--- config.mk ---
export PLATFORM = ihp-sg13g2
export DESIGN_NAME = dft_input_reorder_flat
export DESIGN_NICKNAME = d
export VERILOG_FILES = /design/src/rtl/dft_input_reorder_if.sv /design/src/rtl/dft_input_reorder.sv /design/src/flat_wrapper.sv
export SDC_FILE = /design/constraint.sdc
export NUM_CORES = 1
export LEC_CHECK = 0
export ABC_AREA = 1
export BUFFER_PORTS_ARGS = -buffer_cell sg13g2_buf_2
export CAP_MARGIN = 10
export CORE_ASPECT_RATIO = 0.75
export CORE_UTILIZATION = 45
export DETAILED_ROUTE_END_ITERATION = 10
export PLACE_DENSITY = 0.7
export SLEW_MARGIN = 15
export SYNTH_ARGS = -nofsm -noshare
export SYNTH_HDL_FRONTEND = slang
export SYNTH_SLANG_ARGS = --single-unit
--- constraint.sdc ---
create_clock -name i_clk -period 0.8 [get_ports i_clk]
set_input_delay 0.04 -clock i_clk [delete_from_list [all_inputs] [get_ports i_clk]]
set_output_delay 0.04 -clock i_clk [all_outputs]
set_load 0.02 [all_outputs]
--- src/rtl/dft_input_reorder_if.sv ---
// Handshake bundle for dft_input_reorder: sample load side and butterfly-pair drain side.
// slave is the reorder block's view; master is the driving/consuming environment.
interface dft_input_reorder_if #(
    parameter int LOG2_N  = 3,
    parameter int WORD_SZ = 32
);
    logic [WORD_SZ-1:0] i_sample;
    logic               i_sample_valid;
    logic               o_sample_ready;
    logic [WORD_SZ-1:0] o_A;
    logic [WORD_SZ-1:0] o_B;
    logic [LOG2_N-2:0]  o_pair_idx;
    logic               o_pair_valid;
    logic               i_pair_ready;
    logic               o_frame_done;

    modport slave (
        input  i_sample, i_sample_valid, i_pair_ready,
        output o_sample_ready, o_A, o_B, o_pair_idx, o_pair_valid, o_frame_done
    );

    modport master (
        output i_sample, i_sample_valid, i_pair_ready,
        input  o_sample_ready, o_A, o_B, o_pair_idx, o_pair_valid, o_frame_done
    );
endinterface

--- src/rtl/dft_input_reorder.sv ---
// Frame buffer ahead of the first radix-2 DIT stage: loads N_POINTS samples at
// bit-reversed addresses, then drains them as adjacent (A, B) butterfly pairs.
module dft_input_reorder #(
    parameter int N_POINTS = 8,
    parameter int LOG2_N   = 3,
    parameter int WORD_SZ  = 32
) (
    input logic                i_clk,
    input logic                i_rst_n,
    dft_input_reorder_if.slave bus
);
    localparam int PW = LOG2_N - 1;

    typedef enum logic {LOAD, DRAIN} state_t;

    state_t              state, state_nxt;
    logic [WORD_SZ-1:0]  mem [N_POINTS];
    logic [LOG2_N-1:0]   wr_cnt;
    logic [PW-1:0]       rd_cnt;
    logic                frame_done;
    logic                sample_acc, pair_acc, last_wr, last_rd;

    function automatic logic [LOG2_N-1:0] bitrev(input logic [LOG2_N-1:0] a);
        logic [LOG2_N-1:0] r;
        for (int i = 0; i < LOG2_N; i++) r[i] = a[LOG2_N-1-i];
        return r;
    endfunction

    assign sample_acc = (state == LOAD) && bus.i_sample_valid;
    assign pair_acc   = (state == DRAIN) && bus.i_pair_ready;
    assign last_wr    = (wr_cnt == LOG2_N'(N_POINTS - 1));
    assign last_rd    = (rd_cnt == {PW{1'b1}});

    always_comb begin
        state_nxt = state;
        case (state)
            LOAD:    if (sample_acc && last_wr) state_nxt = DRAIN;
            DRAIN:   if (pair_acc && last_rd)   state_nxt = LOAD;
            default: state_nxt = LOAD;
        endcase
    end

    always_ff @(posedge i_clk or negedge i_rst_n) begin
        if (!i_rst_n) state <= LOAD;
        else          state <= state_nxt;
    end

    // Counters wrap naturally because N_POINTS is a power of two.
    always_ff @(posedge i_clk or negedge i_rst_n) begin
        if (!i_rst_n) begin
            wr_cnt     <= '0;
            rd_cnt     <= '0;
            frame_done <= 1'b0;
        end else begin
            if (sample_acc) wr_cnt <= wr_cnt + LOG2_N'(1);
            if (pair_acc)   rd_cnt <= rd_cnt + PW'(1);
            frame_done <= pair_acc && last_rd;
        end
    end

    // Storage is deliberately not reset; a new frame simply overwrites it.
    always_ff @(posedge i_clk) begin
        if (sample_acc) mem[bitrev(wr_cnt)] <= bus.i_sample;
    end

    always_comb begin
        bus.o_sample_ready = (state == LOAD);
        bus.o_pair_valid   = (state == DRAIN);
        bus.o_frame_done   = frame_done;
        bus.o_A            = '0;
        bus.o_B            = '0;
        bus.o_pair_idx     = '0;
        if (state == DRAIN) begin
            bus.o_A        = mem[{rd_cnt, 1'b0}];
            bus.o_B        = mem[{rd_cnt, 1'b1}];
            bus.o_pair_idx = rd_cnt;
        end
    end
endmodule

--- src/flat_wrapper.sv ---
// flat-port wrapper written by rule: the top's interface ports become plain ports
module dft_input_reorder_flat 
#(
    parameter int N_POINTS = 8,
    parameter int LOG2_N   = 3,
    parameter int WORD_SZ  = 32
)
  (i_clk, i_rst_n, bus_i_sample, bus_i_sample_valid, bus_i_pair_ready, bus_o_sample_ready, bus_o_A, bus_o_B, bus_o_pair_idx, bus_o_pair_valid, bus_o_frame_done);
  dft_input_reorder_if #(.LOG2_N(LOG2_N), .WORD_SZ(WORD_SZ)) bus_i ();
  input logic i_clk;
  input logic i_rst_n;
  input wire logic [$bits(bus_i.i_sample)-1:0] bus_i_sample;
  input wire logic [$bits(bus_i.i_sample_valid)-1:0] bus_i_sample_valid;
  input wire logic [$bits(bus_i.i_pair_ready)-1:0] bus_i_pair_ready;
  output wire logic [$bits(bus_i.o_sample_ready)-1:0] bus_o_sample_ready;
  output wire logic [$bits(bus_i.o_A)-1:0] bus_o_A;
  output wire logic [$bits(bus_i.o_B)-1:0] bus_o_B;
  output wire logic [$bits(bus_i.o_pair_idx)-1:0] bus_o_pair_idx;
  output wire logic [$bits(bus_i.o_pair_valid)-1:0] bus_o_pair_valid;
  output wire logic [$bits(bus_i.o_frame_done)-1:0] bus_o_frame_done;
  assign bus_i.i_sample = bus_i_sample;
  assign bus_i.i_sample_valid = bus_i_sample_valid;
  assign bus_i.i_pair_ready = bus_i_pair_ready;
  assign bus_o_sample_ready = bus_i.o_sample_ready;
  assign bus_o_A = bus_i.o_A;
  assign bus_o_B = bus_i.o_B;
  assign bus_o_pair_idx = bus_i.o_pair_idx;
  assign bus_o_pair_valid = bus_i.o_pair_valid;
  assign bus_o_frame_done = bus_i.o_frame_done;
  dft_input_reorder #(.N_POINTS(N_POINTS), .LOG2_N(LOG2_N), .WORD_SZ(WORD_SZ)) u_core (.i_clk(i_clk), .i_rst_n(i_rst_n), .bus(bus_i));
endmodule
# After elaboration in Yosys (flattened, before gate mapping)
# Memory sizes are Yosys's and may differ from the RTL's.
# Cells that the tools add are included.
[word_totals] latchBits=0 wordCells=22 memories=1 inputBits=36 output_inout_bits=69 register_bits=7 ramBits=256 mem_bits_ro=0
[classes] magnitude_cmp=0 n_addsub=2 n_eq_ne=2 n_shift=0 n_reduce_logical=4 mul=0 div=0 mux=8 n_bitwise=1
[mem_list] name="u_core.mem" depth=8 width=32 read_ports=2 rd_ports_with_merged_regs=0 wr=1 line="dft_input_reorder.sv:17" rtl="logic [WORD_SZ-1:0] mem [N_POINTS];"
[ops] cell="$mux W32" count=2
[ops] cell="$logic_and A1 B1 Y1" count=4
[ops] cell="$mux W1" count=4
[ops] cell="$add A3 B1 Y3 const B" count=1
[ops] cell="$eq A3 B3 Y1 const B" count=1
[ops] cell="$add A2 B1 Y2 const B" count=1
[ops] cell="$eq A2 B2 Y1 const B" count=1
[ops] cell="$mux W2" count=1
[ops] cell="$pmux W1 S2" count=1
[ops] cell="$not A1 Y1" count=1

# Depth between registers and ports, before layout
# Gate-level depths: netlist of run 1.
[logic_depth] ltp_word=5 ltp_mapped=8 depth_no_buf=6

# Least setup slack after synthesis of run 1
# Ideal clock, no wire load.
[synth_timing] path_kind="reg2reg" startpoint="register u_core.state, in the netlist u_core.bus.o_pair_valid" endpoint="memory u_core.mem[7][10]" n_path_buf=3 required_time_ps=683 slack_ps=-191 path_stages_with_launch=9 setup_ps=117 period_less_slack_ps=991 t_arrival_ps=874 path_cell_list="dfrbpq_1 > buf_8 > inv_4 > nand3_1 > buf_4 > nor2_2 > buf_8 > nand2_1 > nand2_1"
[synth_via] elab_chain_len=4
[synth_rtl] item="start: declaration" line="dft_input_reorder.sv:16" rtl="state_t state, state_nxt;"
[synth_rtl] item="start signal: assignment" line="dft_input_reorder.sv:45" rtl="else state <= state_nxt;"
[synth_rtl] item="$not A1 Y1"
[synth_rtl] item="named net bus_o_sample_ready" line="flat_wrapper.sv:15" rtl="output wire logic [$bits(bus_i.o_sample_ready)-1:0] bus_o_sample_ready;"
[synth_rtl] item="$logic_and A1 B1 Y1" line="dft_input_reorder.sv:29" rtl="assign sample_acc = (state == LOAD) && bus.i_sample_valid;"
[synth_rtl] item="$mux W1" line="dft_input_reorder.sv:63" rtl="if (sample_acc) mem[bitrev(wr_cnt)] <= bus.i_sample;"
[synth_rtl] item="$mux W1 (implied by the code)" line="dft_input_reorder.sv:63"
[synth_rtl] item="end: declaration" line="dft_input_reorder.sv:17"
# The timed path passes the listed nets, and every way through them passes these cells.

# Worst setup path after layout of run 1
[layout_timing] startpoint="register u_core.rd_cnt[0]" endpoint="output port bus_o_B[23]"
[layout_via] elab_chain_len=2
[layout_rtl] item="start: declaration" line="dft_input_reorder.sv:19" rtl="logic [PW-1:0] rd_cnt;"
[layout_rtl] item="start signal: assignment" line="dft_input_reorder.sv:56" rtl="if (pair_acc) rd_cnt <= rd_cnt + PW'(1);"
[layout_rtl] item="$mem_v2 Z8 W32"
[layout_rtl] item="$mux W32" line="dft_input_reorder.sv:73" rtl="if (state == DRAIN) begin"
[layout_rtl] item="end: declaration" line="flat_wrapper.sv:17" rtl="output wire logic [$bits(bus_i.o_B)-1:0] bus_o_B;"
# No other way between the ends.

==> impl_metrics.toml, run 1 <==
[logic_synthesis]
yosys_warnings = 1
netlist_area_um2 = 25400
syn_area_per_cell_um2 = 14.4
seq_area_frac_synth_pct = 50.8
ys_ff_latch = 263
syn_inst = 1758
ys_types = 22

[worst_setup_path]
cp_max_fo = 8
slowest_delay_ps = 230
critPathSlowestCell = "dfrbpq_2"
cpMostUsedCell = "buf_16"
worstPathCellList = "inv_4 -> buf_16 -> buf_16 -> buf_16 -> buf_8 -> nor2_1 -> nor3_2 -> nor2_2 -> nor2b_2 -> buf_8"
rr_startpoint = "u_core.bus.o_pair_valid"
cp_num_buf_inv = 6
critPathRequiredTime_ps = 760
critPathTopFamily = "buffers and inverters"
r2r_setup_slack_ps = -410
crit_path_end_kind = "output port"
cp.arrival_ps = 1290
setup.worst_path.start = "u_core.rd_cnt[0]"
start_kind = "flip-flop"
crit_type = "reg2out"

[timing]
fin_ws_ps = -526
hold_viol = 0
tightest_slew_ps = 232
skew_ps = 11.7
timing.setup.tns_ps = -116550
slew_viol_final = 0
fin_crit_ps = 1330
rsz0062_at_grt = "true"
clock.fmax_mhz = 754
drv_fanout = 0
timing.final.crit_share_pct = 166
max-slew-margin-rel_pct = 90.7
setup_viol = 331

[finish]
area_growth_pct = 52.8
fillers = 2407
regArea_um2 = 12900
postLayoutCellArea_um2 = 38800
multi_input_area_um2 = 12700
layout.nets = 2418
n_antenna_cell = 0
layout-drive-gt1-share_pct = 41.2
final_common_cell = "nand3_1"
final_cell_mix = "260 x nand3_1, 258 x dfrbpq_1, 256 x tiehi"

[die]
num_rows = 54
nWellTaps = 0
die_y_um = 241
die_x_um = 309
io_pins = 105
die-area_um2 = 74400
start_util_pct = 45.4
coreArea_um2 = 55800

[status]
outcome = "finished, violations left"
violations = "setup timing"

[global_route]
grt_pass1_wl_um = 97100
track_usage_pct = 11.0
grt_max_degree = 9
antenna_found_initial = 0
grt_pass1_vias = 13500
grt_overflow_total = 0

[power]
leakage_uw = 1.48
ir_drop_mv = 32.1
total_power_uw = 74900
p_per_area_nw_per_um2 = 1930

[clock_tree]
clockBufferDepth = 3
cts.sinks = 263
cts_max_level = 3
cts-root-buf = "buf_8"
cts_buffers = 42
clkLatencyLatePin_ps = 310
clk_pin_slew_ps = 30
cts_tree = "done"

[hold_path]
hp-start = "bus_i_sample[2]"
min_path_type = "in2reg"

[routing]
wirelength_um = 65900
ant_nets = 0
viasPerCell = 5.66
routedWlPerCell_um = 27.6
drt_iter0_drc = 832
first_pass_iters = 4
vias = 13500
route.detailed.drc = 0

[placed_design]
dpl_cell_area_um2 = 31500
io_buffers = 104
place_congestion = 0.473
dp_hpwl_um = 44300

[job]
drv_cap = 0
Yosys cell counts (all sizes together):
master	number	area, µm²
tiehi	1	7.26
o21ai	1	9.07
buf	175	1840
inv	10	76.2
nand2	488	3610
nor2b	66	599
xnor2	2	29.0
a22oi	1	10.8
nand3	260	2360
dfrbpq	263	12900
a21oi	2	18.1
nand4	32	348
nor2	328	2410
nor3	129	1180
timing repair:
action,CTS,global route
hold endpoints to repair,118,0
pin swaps,59,64
setup buffers,41,27
hold buffers,32,0
resized for setup,400,161
setup endpoints to repair,331,331
cloned,0,0
per-stage QoR:
stage | util (%) | worst slack [ps] | instances | hold slack, ps
2_1_floorplan | - | -141 | 2013 | 137
3_3_place_gp | 56.4 | -249 | 2246 | 275
3_5_place_dp | 56.4 | -463 | 2247 | 279
4_1_cts | 67.1 | -530 | 2367 | 2.18
5_1_grt | 69.4 | -621 | 2388 | 6.25
6_report | 69.4 | -526 | 2388 | 17.5
path summary, 6_finish.rpt:
check	cells past startpoint	end
min reg2reg	2	u_core.mem[1][26]
min in group asynchronous	2	u_core.bus.o_frame_done
max reg2reg	10	u_core.mem[5][21]
max	10	bus_o_B[23]
max in group asynchronous	2	u_core.wr_cnt[2]
min	3	u_core.mem[7][2]
worst min-delay path: cells and delay by family:
family                 cells  cell delay [ps]
AND/OR/NAND/NOR            2               90
buffers and inverters      1              140
report_power, final:
part           switching, µW  internal [µW]  total, µW
clock                   4170           8060      12200
combinational          15600          17900      33400
sequential              2960          26300      29200
state kept, by name (all words and copies together), names as in the netlist:
signal / flops
u_core.mem: 256
u_core.wr_cnt: 3
u_core.rd_cnt: 2
u_core.bus.o_frame_done: 1
u_core.bus.o_pair_valid: 1
kinds of logic (layout without fill, tap and decap cells):
group	after synthesis	count (layout)	share of synthesized area (%)
AND/OR/NAND/NOR	1303	1303	41.4
flip-flops	263	263	50.8
buffers and inverters	185	560	7.54
AO/OA/AOI/OAI	4	4	0.150
XOR/XNOR	2	2	0.114
other	1	256	0.0286
layer usage:
| metal | vias to the layer above | wire length [µm] | global-route usage, % |
|---|---|---|---|
| Metal1 | 6875 | - | - |
| Metal2 | 6249 | 34800 | 26.6 |
| Metal3 | 392 | 29000 | 18.1 |
| Metal4 | 2 | 2150 | 0.125 |
| Metal5 | - | 2 | 0 |
area by class of cell:
type / instances / share of cell area [%]
Sequential cell: 263 / 33.2
Multi-Input combinational cell: 1309 / 32.6
Timing Repair Buffer: 500 / 23.8
Clock buffer: 49 / 5.23
Tie cell: 256 / 4.79
Inverter: 10 / 0.243
Clock inverter: 1 / 0.0140
Power figures use the tool's default switching activity.
==> run 2, diff against run 1 <==
--- a/config.mk
+++ b/config.mk
@@ -9,9 +9,9 @@
 export BUFFER_PORTS_ARGS = -buffer_cell sg13g2_buf_2
 export CAP_MARGIN = 10
 export CORE_ASPECT_RATIO = 0.75
-export CORE_UTILIZATION = 45
+export CORE_UTILIZATION = 54
 export DETAILED_ROUTE_END_ITERATION = 10
-export PLACE_DENSITY = 0.7
+export PLACE_DENSITY = 0.81
 export SLEW_MARGIN = 15
 export SYNTH_ARGS = -nofsm -noshare
 export SYNTH_HDL_FRONTEND = slang
==> constraint.sdc (replaced) <==
create_clock -name i_clk -period 0.8 [get_ports i_clk]
set_input_delay 0.12 -clock i_clk [delete_from_list [all_inputs] [get_ports i_clk]]
set_output_delay 0.12 -clock i_clk [all_outputs]
set_load 0.02 [all_outputs]
==> run 2 against run 1 <==
  * Combinational power up 15%
  * Critical path depth down 1
  * Cell count down 2.2%
  * Highest routed layer unchanged
  * Cell area up 2.0%
  * Sequential share of layout area down 0.65 points
  * Largest power group unchanged
  * Critical path type unchanged
  * Hold slack better by 23 ps
  * Global-route usage up 2.4 points
  * The run still ends with setup timing unresolved
==> impl_metrics.toml, run 2 (synthesized netlist as in run 1, its figures left out) <==
[placed_design]
io_buffers = 104
dp_hpwl_um = 44600
place_congestion = 0.502
dpl_cell_area_um2 = 31300
dp_slack_ps = -420

[clock_tree]
clk_pin_slew_ps = 30
cts_max_level = 3
cts.sinks = 263
cts-root-buf = "buf_8"
clockBufferDepth = 3
clkLatencyLatePin_ps = 310
cts_buffers = 42
cts_hold_buf = 0
cts_tree = "done"

[routing]
wl_metal3_um = 32900
wl_metal2_um = 42200
drt_iter0_drc = 1449
first_pass_iters = 5
routedWlPerCell_um = 37.0
route.detailed.drc = 0
ant_nets = 0
viasPerCell = 6.78
dr_wl_metal4_um = 11200
wirelength_um = 86400
vias = 15800

[worst_setup_path]
cpMostUsedCell = "buf_16"
crit_path_end_kind = "output port"
cp.arrival_ps = 1320
worstPathCellList = "inv_4 -> buf_16 -> buf_16 -> buf_16 -> nand3_1 -> nand2_1 -> nor2_2 -> nor2b_2 -> buf_8"
start_kind = "flip-flop"
critPathSlowestCell = "dfrbpq_2"
crit_type = "reg2out"
critPathRequiredTime_ps = 680
cp_max_fo = 8
slowest_delay_ps = 210

[finish]
largest_reg_flops = 256
final_util_pct = 85.6
layout.nets = 2366
layout-drive-gt1-share_pct = 48.3
largest-register = "u_core.mem"
final_cell_mix = "350 x nand2_2, 260 x nand3_1, 260 x dfrbpq_1"
top_regs = "u_core.mem: 256 flops, u_core.wr_cnt: 3 flops, u_core.rd_cnt: 2 flops"
postLayoutCellArea_um2 = 39600
n_antenna_cell = 0
final_common_cell = "nand2_2"
area_growth_pct = 55.9

[status]
outcome = "finished, violations left"
violations = "setup timing"

[hold_path]
min_path_type = "in2reg"

[global_route]
grt_pass1_wl_um = 100000
track_usage_pct = 13.4
antenna_found_initial = 0
grt_max_degree = 9
grt_overflow_total = 0
grt_pass1_vias = 13900

[power]
p_per_area_nw_per_um2 = 2040
ir_drop_mv = 34.6
leakage_uw = 0.959

[die]
die_y_um = 223
start_util_pct = 54.9
die_x_um = 285
num_rows = 49
die-area_um2 = 63500
nWellTaps = 0
coreArea_um2 = 46200
io_pins = 105

[timing]
timing.setup.tns_ps = -143840
hold_viol = 0
clock.fmax_mhz = 695
max-slew-margin-rel_pct = 89.0
slew_viol_final = 0
drv_fanout = 0
skew_ps = 7.54
fin_ws_ps = -639
setup_viol = 331
tightest_slew_ps = 275
fin_crit_ps = 1440
timing.final.crit_share_pct = 180
rsz0062_at_grt = "true"

[job]
drv_cap = 0
run 2: cell types whose count changed in the layout (fill, tap and decap cells not counted), moves of 10 or more:
| cell | before | now |
|---|---|---|
| buf_1 | 98 | 66 |
| nor2_2 | 185 | 211 |
| nor2b_1 | 2 | 29 |
| buf_16 | 100 | 121 |
| buf_4 | 34 | 24 |
| nor3_2 | 54 | 87 |
| nor2_1 | 143 | 117 |
| nor2b_2 | 64 | 37 |
| nand2_1 | 240 | 138 |
| nor3_1 | 75 | 42 |
| dlygate4sd3_1 | 32 | 0 |
| nand2_2 | 248 | 350 |
run 2: cell type report:
class / instances / area, µm²
fill: 1133 / 6680
inverter: 10 / 96.2
sequential: 263 / 12900
clock buffer: 49 / 2030
tie: 256 / 1860
clock inverter: 1 / 5.44
timing repair buffer: 448 / 9410
multi-input combinational: 1309 / 13300
run 2: through the flow:
| step | cells | total power, µW | hold WS (ps) |
|---|---|---|---|
| 2_1_floorplan | 2013 | 43600 | 217 |
| 3_3_place_gp | 2239 | 51900 | 274 |
| 3_5_place_dp | 2239 | 52900 | 279 |
| 4_1_cts | 2303 | 70700 | 13.4 |
| 5_1_grt | 2336 | 83000 | 6.81 |
| 6_report | 2336 | 80600 | 40.8 |
run 2: path summary, 6_finish.rpt:
kind                                    startpoint                      end  slack [ps]  cells after the start
setup / recovery                  u_core.rd_cnt[0]               bus_o_B[0]        -640                      9
hold / removal                    bus_i_pair_ready  u_core.bus.o_frame_done          40                      3
max in group asynchronous                  i_rst_n         u_core.rd_cnt[0]         700                      1
min in group asynchronous                  i_rst_n         u_core.rd_cnt[1]          70                      1
hold reg to reg                  u_core.mem[0][27]        u_core.mem[0][27]         290                      2
setup reg to reg           u_core.bus.o_pair_valid         u_core.mem[3][7]        -570                     10
run 2: where the power goes:
part           switching, µW  internal [µW]
sequential              3460          26300
clock                   4430           8070
combinational          18700          19700
total                  26600          54000
run 2: critical path, delay by kind of cell (launching register included):
family / cells / cell delay, ps
flops: 1 / 210
buf+inv: 5 / 390
simple gates: 4 / 390
run 2: metal layers:
layer / track usage, % / vias to the layer above / share of wire (%)
Metal5: 0 / - / 0.12
Metal4: 1.13 / 11 / 13
Metal3: 19.9 / 1404 / 38
Metal2: 34.6 / 7644 / 49
Metal1: - / 6777 / -
run 2: what timing repair did:
action / in CTS / in global routing
gates resized for setup: 305 / 491
endpoints found under the setup margin: 331 / 331
pin swaps: 74 / 126
setup buffers: 15 / 36
==> run 3, diff against run 2 <==
--- a/config.mk
+++ b/config.mk
@@ -5,11 +5,12 @@
 export SDC_FILE = /design/constraint.sdc
 export NUM_CORES = 1
 export LEC_CHECK = 0
-export ABC_AREA = 1
+export ABC_AREA = 0
 export BUFFER_PORTS_ARGS = -buffer_cell sg13g2_buf_2
 export CAP_MARGIN = 10
 export CORE_ASPECT_RATIO = 0.75
-export CORE_UTILIZATION = 54
+export CORE_UTILIZATION = 53
+export CTS_CLUSTER_SIZE = 6
 export DETAILED_ROUTE_END_ITERATION = 10
 export PLACE_DENSITY = 0.81
 export SLEW_MARGIN = 15
==> run 3 against run 2 <==
  * The run still ends with setup timing unresolved
  * Sequential power shrank 4%
  * Critical path depth fell by 4
  * First-iteration DRC count fell by 82%
  * Hold slack improved by 6.6 ps
  * Register-to-register slack improved by 220 ps
  * Setup slack improved by 110 ps
  * Non-clock buffer count decreased by 209
  * Via count decreased by 55%
  * Clock power up 12%
  * Critical endpoint is now bus_o_A[21]
  * Largest power group is now sequential cells
==> impl_metrics.toml, run 3 <==
[logic_synthesis]
synth_area_leaders = "dfrbpq_1 59%, mux2_1 21%, mux4_1 11%"
synth_most_common_cell = "dfrbpq_1"
synth_top_area_cell = "dfrbpq_1"
synth_ff_type = "dfrbpq_1"
synth_xor_area_share_pct = 0.264
synth_compound_area_share_pct = 0.0413
yosys_warnings = 1
syn_inst = 762
synth.area.mux_share_pct = 32.3
synthTopCellsByCount = "263 x dfrbpq_1, 255 x mux2_1, 66 x and2_1, 64 x mux4_1, 43 x buf_1"
netlist_area_um2 = 22000
ys_ff_latch = 263
synth-simple-area-share_pct = 3.87
syn_area_per_cell_um2 = 28.8
seq_area_frac_synth_pct = 58.7
synth_comb_area_leader = "multiplexers"
ys_types = 27
synth_top_area_share_pct = 58.7

[die]
num_rows = 46
nWellTaps = 0
start_util_pct = 53.8
io_pins = 105
die_x_um = 270
coreArea_um2 = 40800
die-area_um2 = 57100
die_y_um = 211

[global_route]
grt_pass1_vias = 8020
grt_pass1_wl_um = 60400
grt_max_degree = 9
track_usage_pct = 9.05
grt_overflow_total = 0
antenna_found_initial = 0

[routing]
vias = 7062
route.detailed.drc = 0
drt_iter0_drc = 257
ant_nets = 0
wirelength_um = 39500
first_pass_iters = 4
routedWlPerCell_um = 31.9
viasPerCell = 5.71

[worst_setup_path]
cp.arrival_ps = 1210
critPathSlowestCell = "mux4_1"
crit_type = "reg2out"
reg2reg_depth = 8
critPathRequiredTime_ps = 680
rr_startpoint = "u_core.bus.o_pair_valid"
slowest_delay_ps = 260
cp_max_fo = 8
r2r_setup_slack_ps = -350
cpMostUsedCell = "buf_2"
critPathTopFamily = "buffers and inverters"
start_kind = "flip-flop"
worstPathCellList = "buf_2 -> buf_8 -> mux4_1 -> and2_2 -> buf_2"
crit_path_end_kind = "output port"
cp_num_buf_inv = 3
r2r-end = "u_core.mem[6][30]"

[finish]
layout.nets = 1262
n_antenna_cell = 0
fillers = 1538
largest_reg_flops = 256
multi_input_area_um2 = 8120
largest-register = "u_core.mem"
layout.cells.non_filler = 1237
area_growth_pct = 35.0
final_cell_mix = "257 x dfrbpq_1, 256 x tiehi, 255 x mux2_1"
regArea_um2 = 12900
layout-drive-gt1-share_pct = 28.9
top_regs = "u_core.mem: 256 flops, u_core.wr_cnt: 3 flops, u_core.rd_cnt: 2 flops"
final_common_cell = "dfrbpq_1"

[timing]
max-slew-margin-rel_pct = 92.1
hold_viol = 0
drv_fanout = 0
setup_viol = 327
fin_ws_ps = -528
timing.setup.tns_ps = -100360
timing.final.crit_share_pct = 166
fin_crit_ps = 1330
tightest_slew_ps = 197
clock.fmax_mhz = 753
rsz0062_at_grt = "true"
slew_viol_final = 0
skew_ps = 10.1

[power]
leakage_uw = 1.02
p_per_area_nw_per_um2 = 2070
ir_drop_mv = 20.4

[placed_design]
dp_hpwl_um = 27400
place_congestion = 0.484
io_buffers = 104
dp_cells = 1146

[hold_path]
min_path_type = "in2async"

[status]
outcome = "finished, violations left"
violations = "setup timing"

[clock_tree]
cts.sinks = 263
cts_buffers = 53
clockBufferDepth = 3
clk_pin_slew_ps = 20
clkLatencyLatePin_ps = 320
cts-root-buf = "buf_8"
cts_tree = "done"
cts_max_level = 3

[job]
drv_cap = 0
[run 3: how the worst max path moves through the flow]
stage	startpoint	end	slack [ps]	cells past startpoint
after floorplan	u_core.wr_cnt[2]	u_core.mem[1][0]	-270	5
after global placement	u_core.wr_cnt[0]	u_core.mem[0][28]	-290	5
after detailed placement	u_core.bus.o_pair_valid	u_core.mem[0][2]	-300	4
after CTS	u_core.rd_cnt[0]	bus_o_A[5]	-540	5
after global routing	u_core.rd_cnt[0]	bus_o_A[21]	-590	5
final	u_core.rd_cnt[0]	bus_o_A[21]	-530	5
[run 3: final cells by class]
class | instances | area share, %
Multi-Input combinational cell | 412 | 27.4
Tie cell | 256 | 6.27
Clock inverter | 1 | 0.0184
Timing Repair Buffer | 239 | 14.5
Clock buffer | 65 | 8.26
Inverter | 1 | 0.0612
Sequential cell | 263 | 43.5
[run 3: metrics by stage]
stage          utilization [%]  hold WS, ps  setup WS [ps]  power (µW)  cell area [µm²]
2_1_floorplan                -          217           -272       40900            24400
3_3_place_gp              62.8          307           -288       45000            25600
3_5_place_dp              62.8          310           -298       45500            25600
4_1_cts                   72.3         24.1           -545       61100            29500
5_1_grt                   72.6         21.8           -595       63400            29600
6_report                  72.6         47.4           -528       61200            29600
[run 3: repair_timing]
| item | CTS | global route |
|---|---|---|
| pin swaps | 8 | 6 |
| hold buffers | 1 | 0 |
| setup endpoints to repair | 330 | 328 |
| setup buffers | 20 | 6 |
| gates resized for setup | 108 | 15 |
| hold endpoints to repair | 1 | 0 |
[run 3: layer usage]
metal   routed length, µm  vias up  share of wire, %  GRT usage, %
Metal2              21700     3289                55          22.3
Metal1                  -     3718                 -             -
Metal4                511        2               1.3             0
Metal5                 10        -             0.025             0
Metal3              17300       53                44          14.6
[run 3: cells by family (layout without fill, tap and decap cells)]
kind of cell              after synthesis  count (layout)
AOI/OAI and AO/OA                       1               1
xor gates and xnor gates                4               4
buffers and inverters                  86             306
DFF                                   263             263
muxes                                 320             320
other                                   1             256
and+or+nand+nor                        87              87
[run 3: report_power, final]
part	internal, µW	switching, µW	total (µW)
registers	26400	2250	28600
logic	12100	6540	18700
clock network	9590	4360	14000
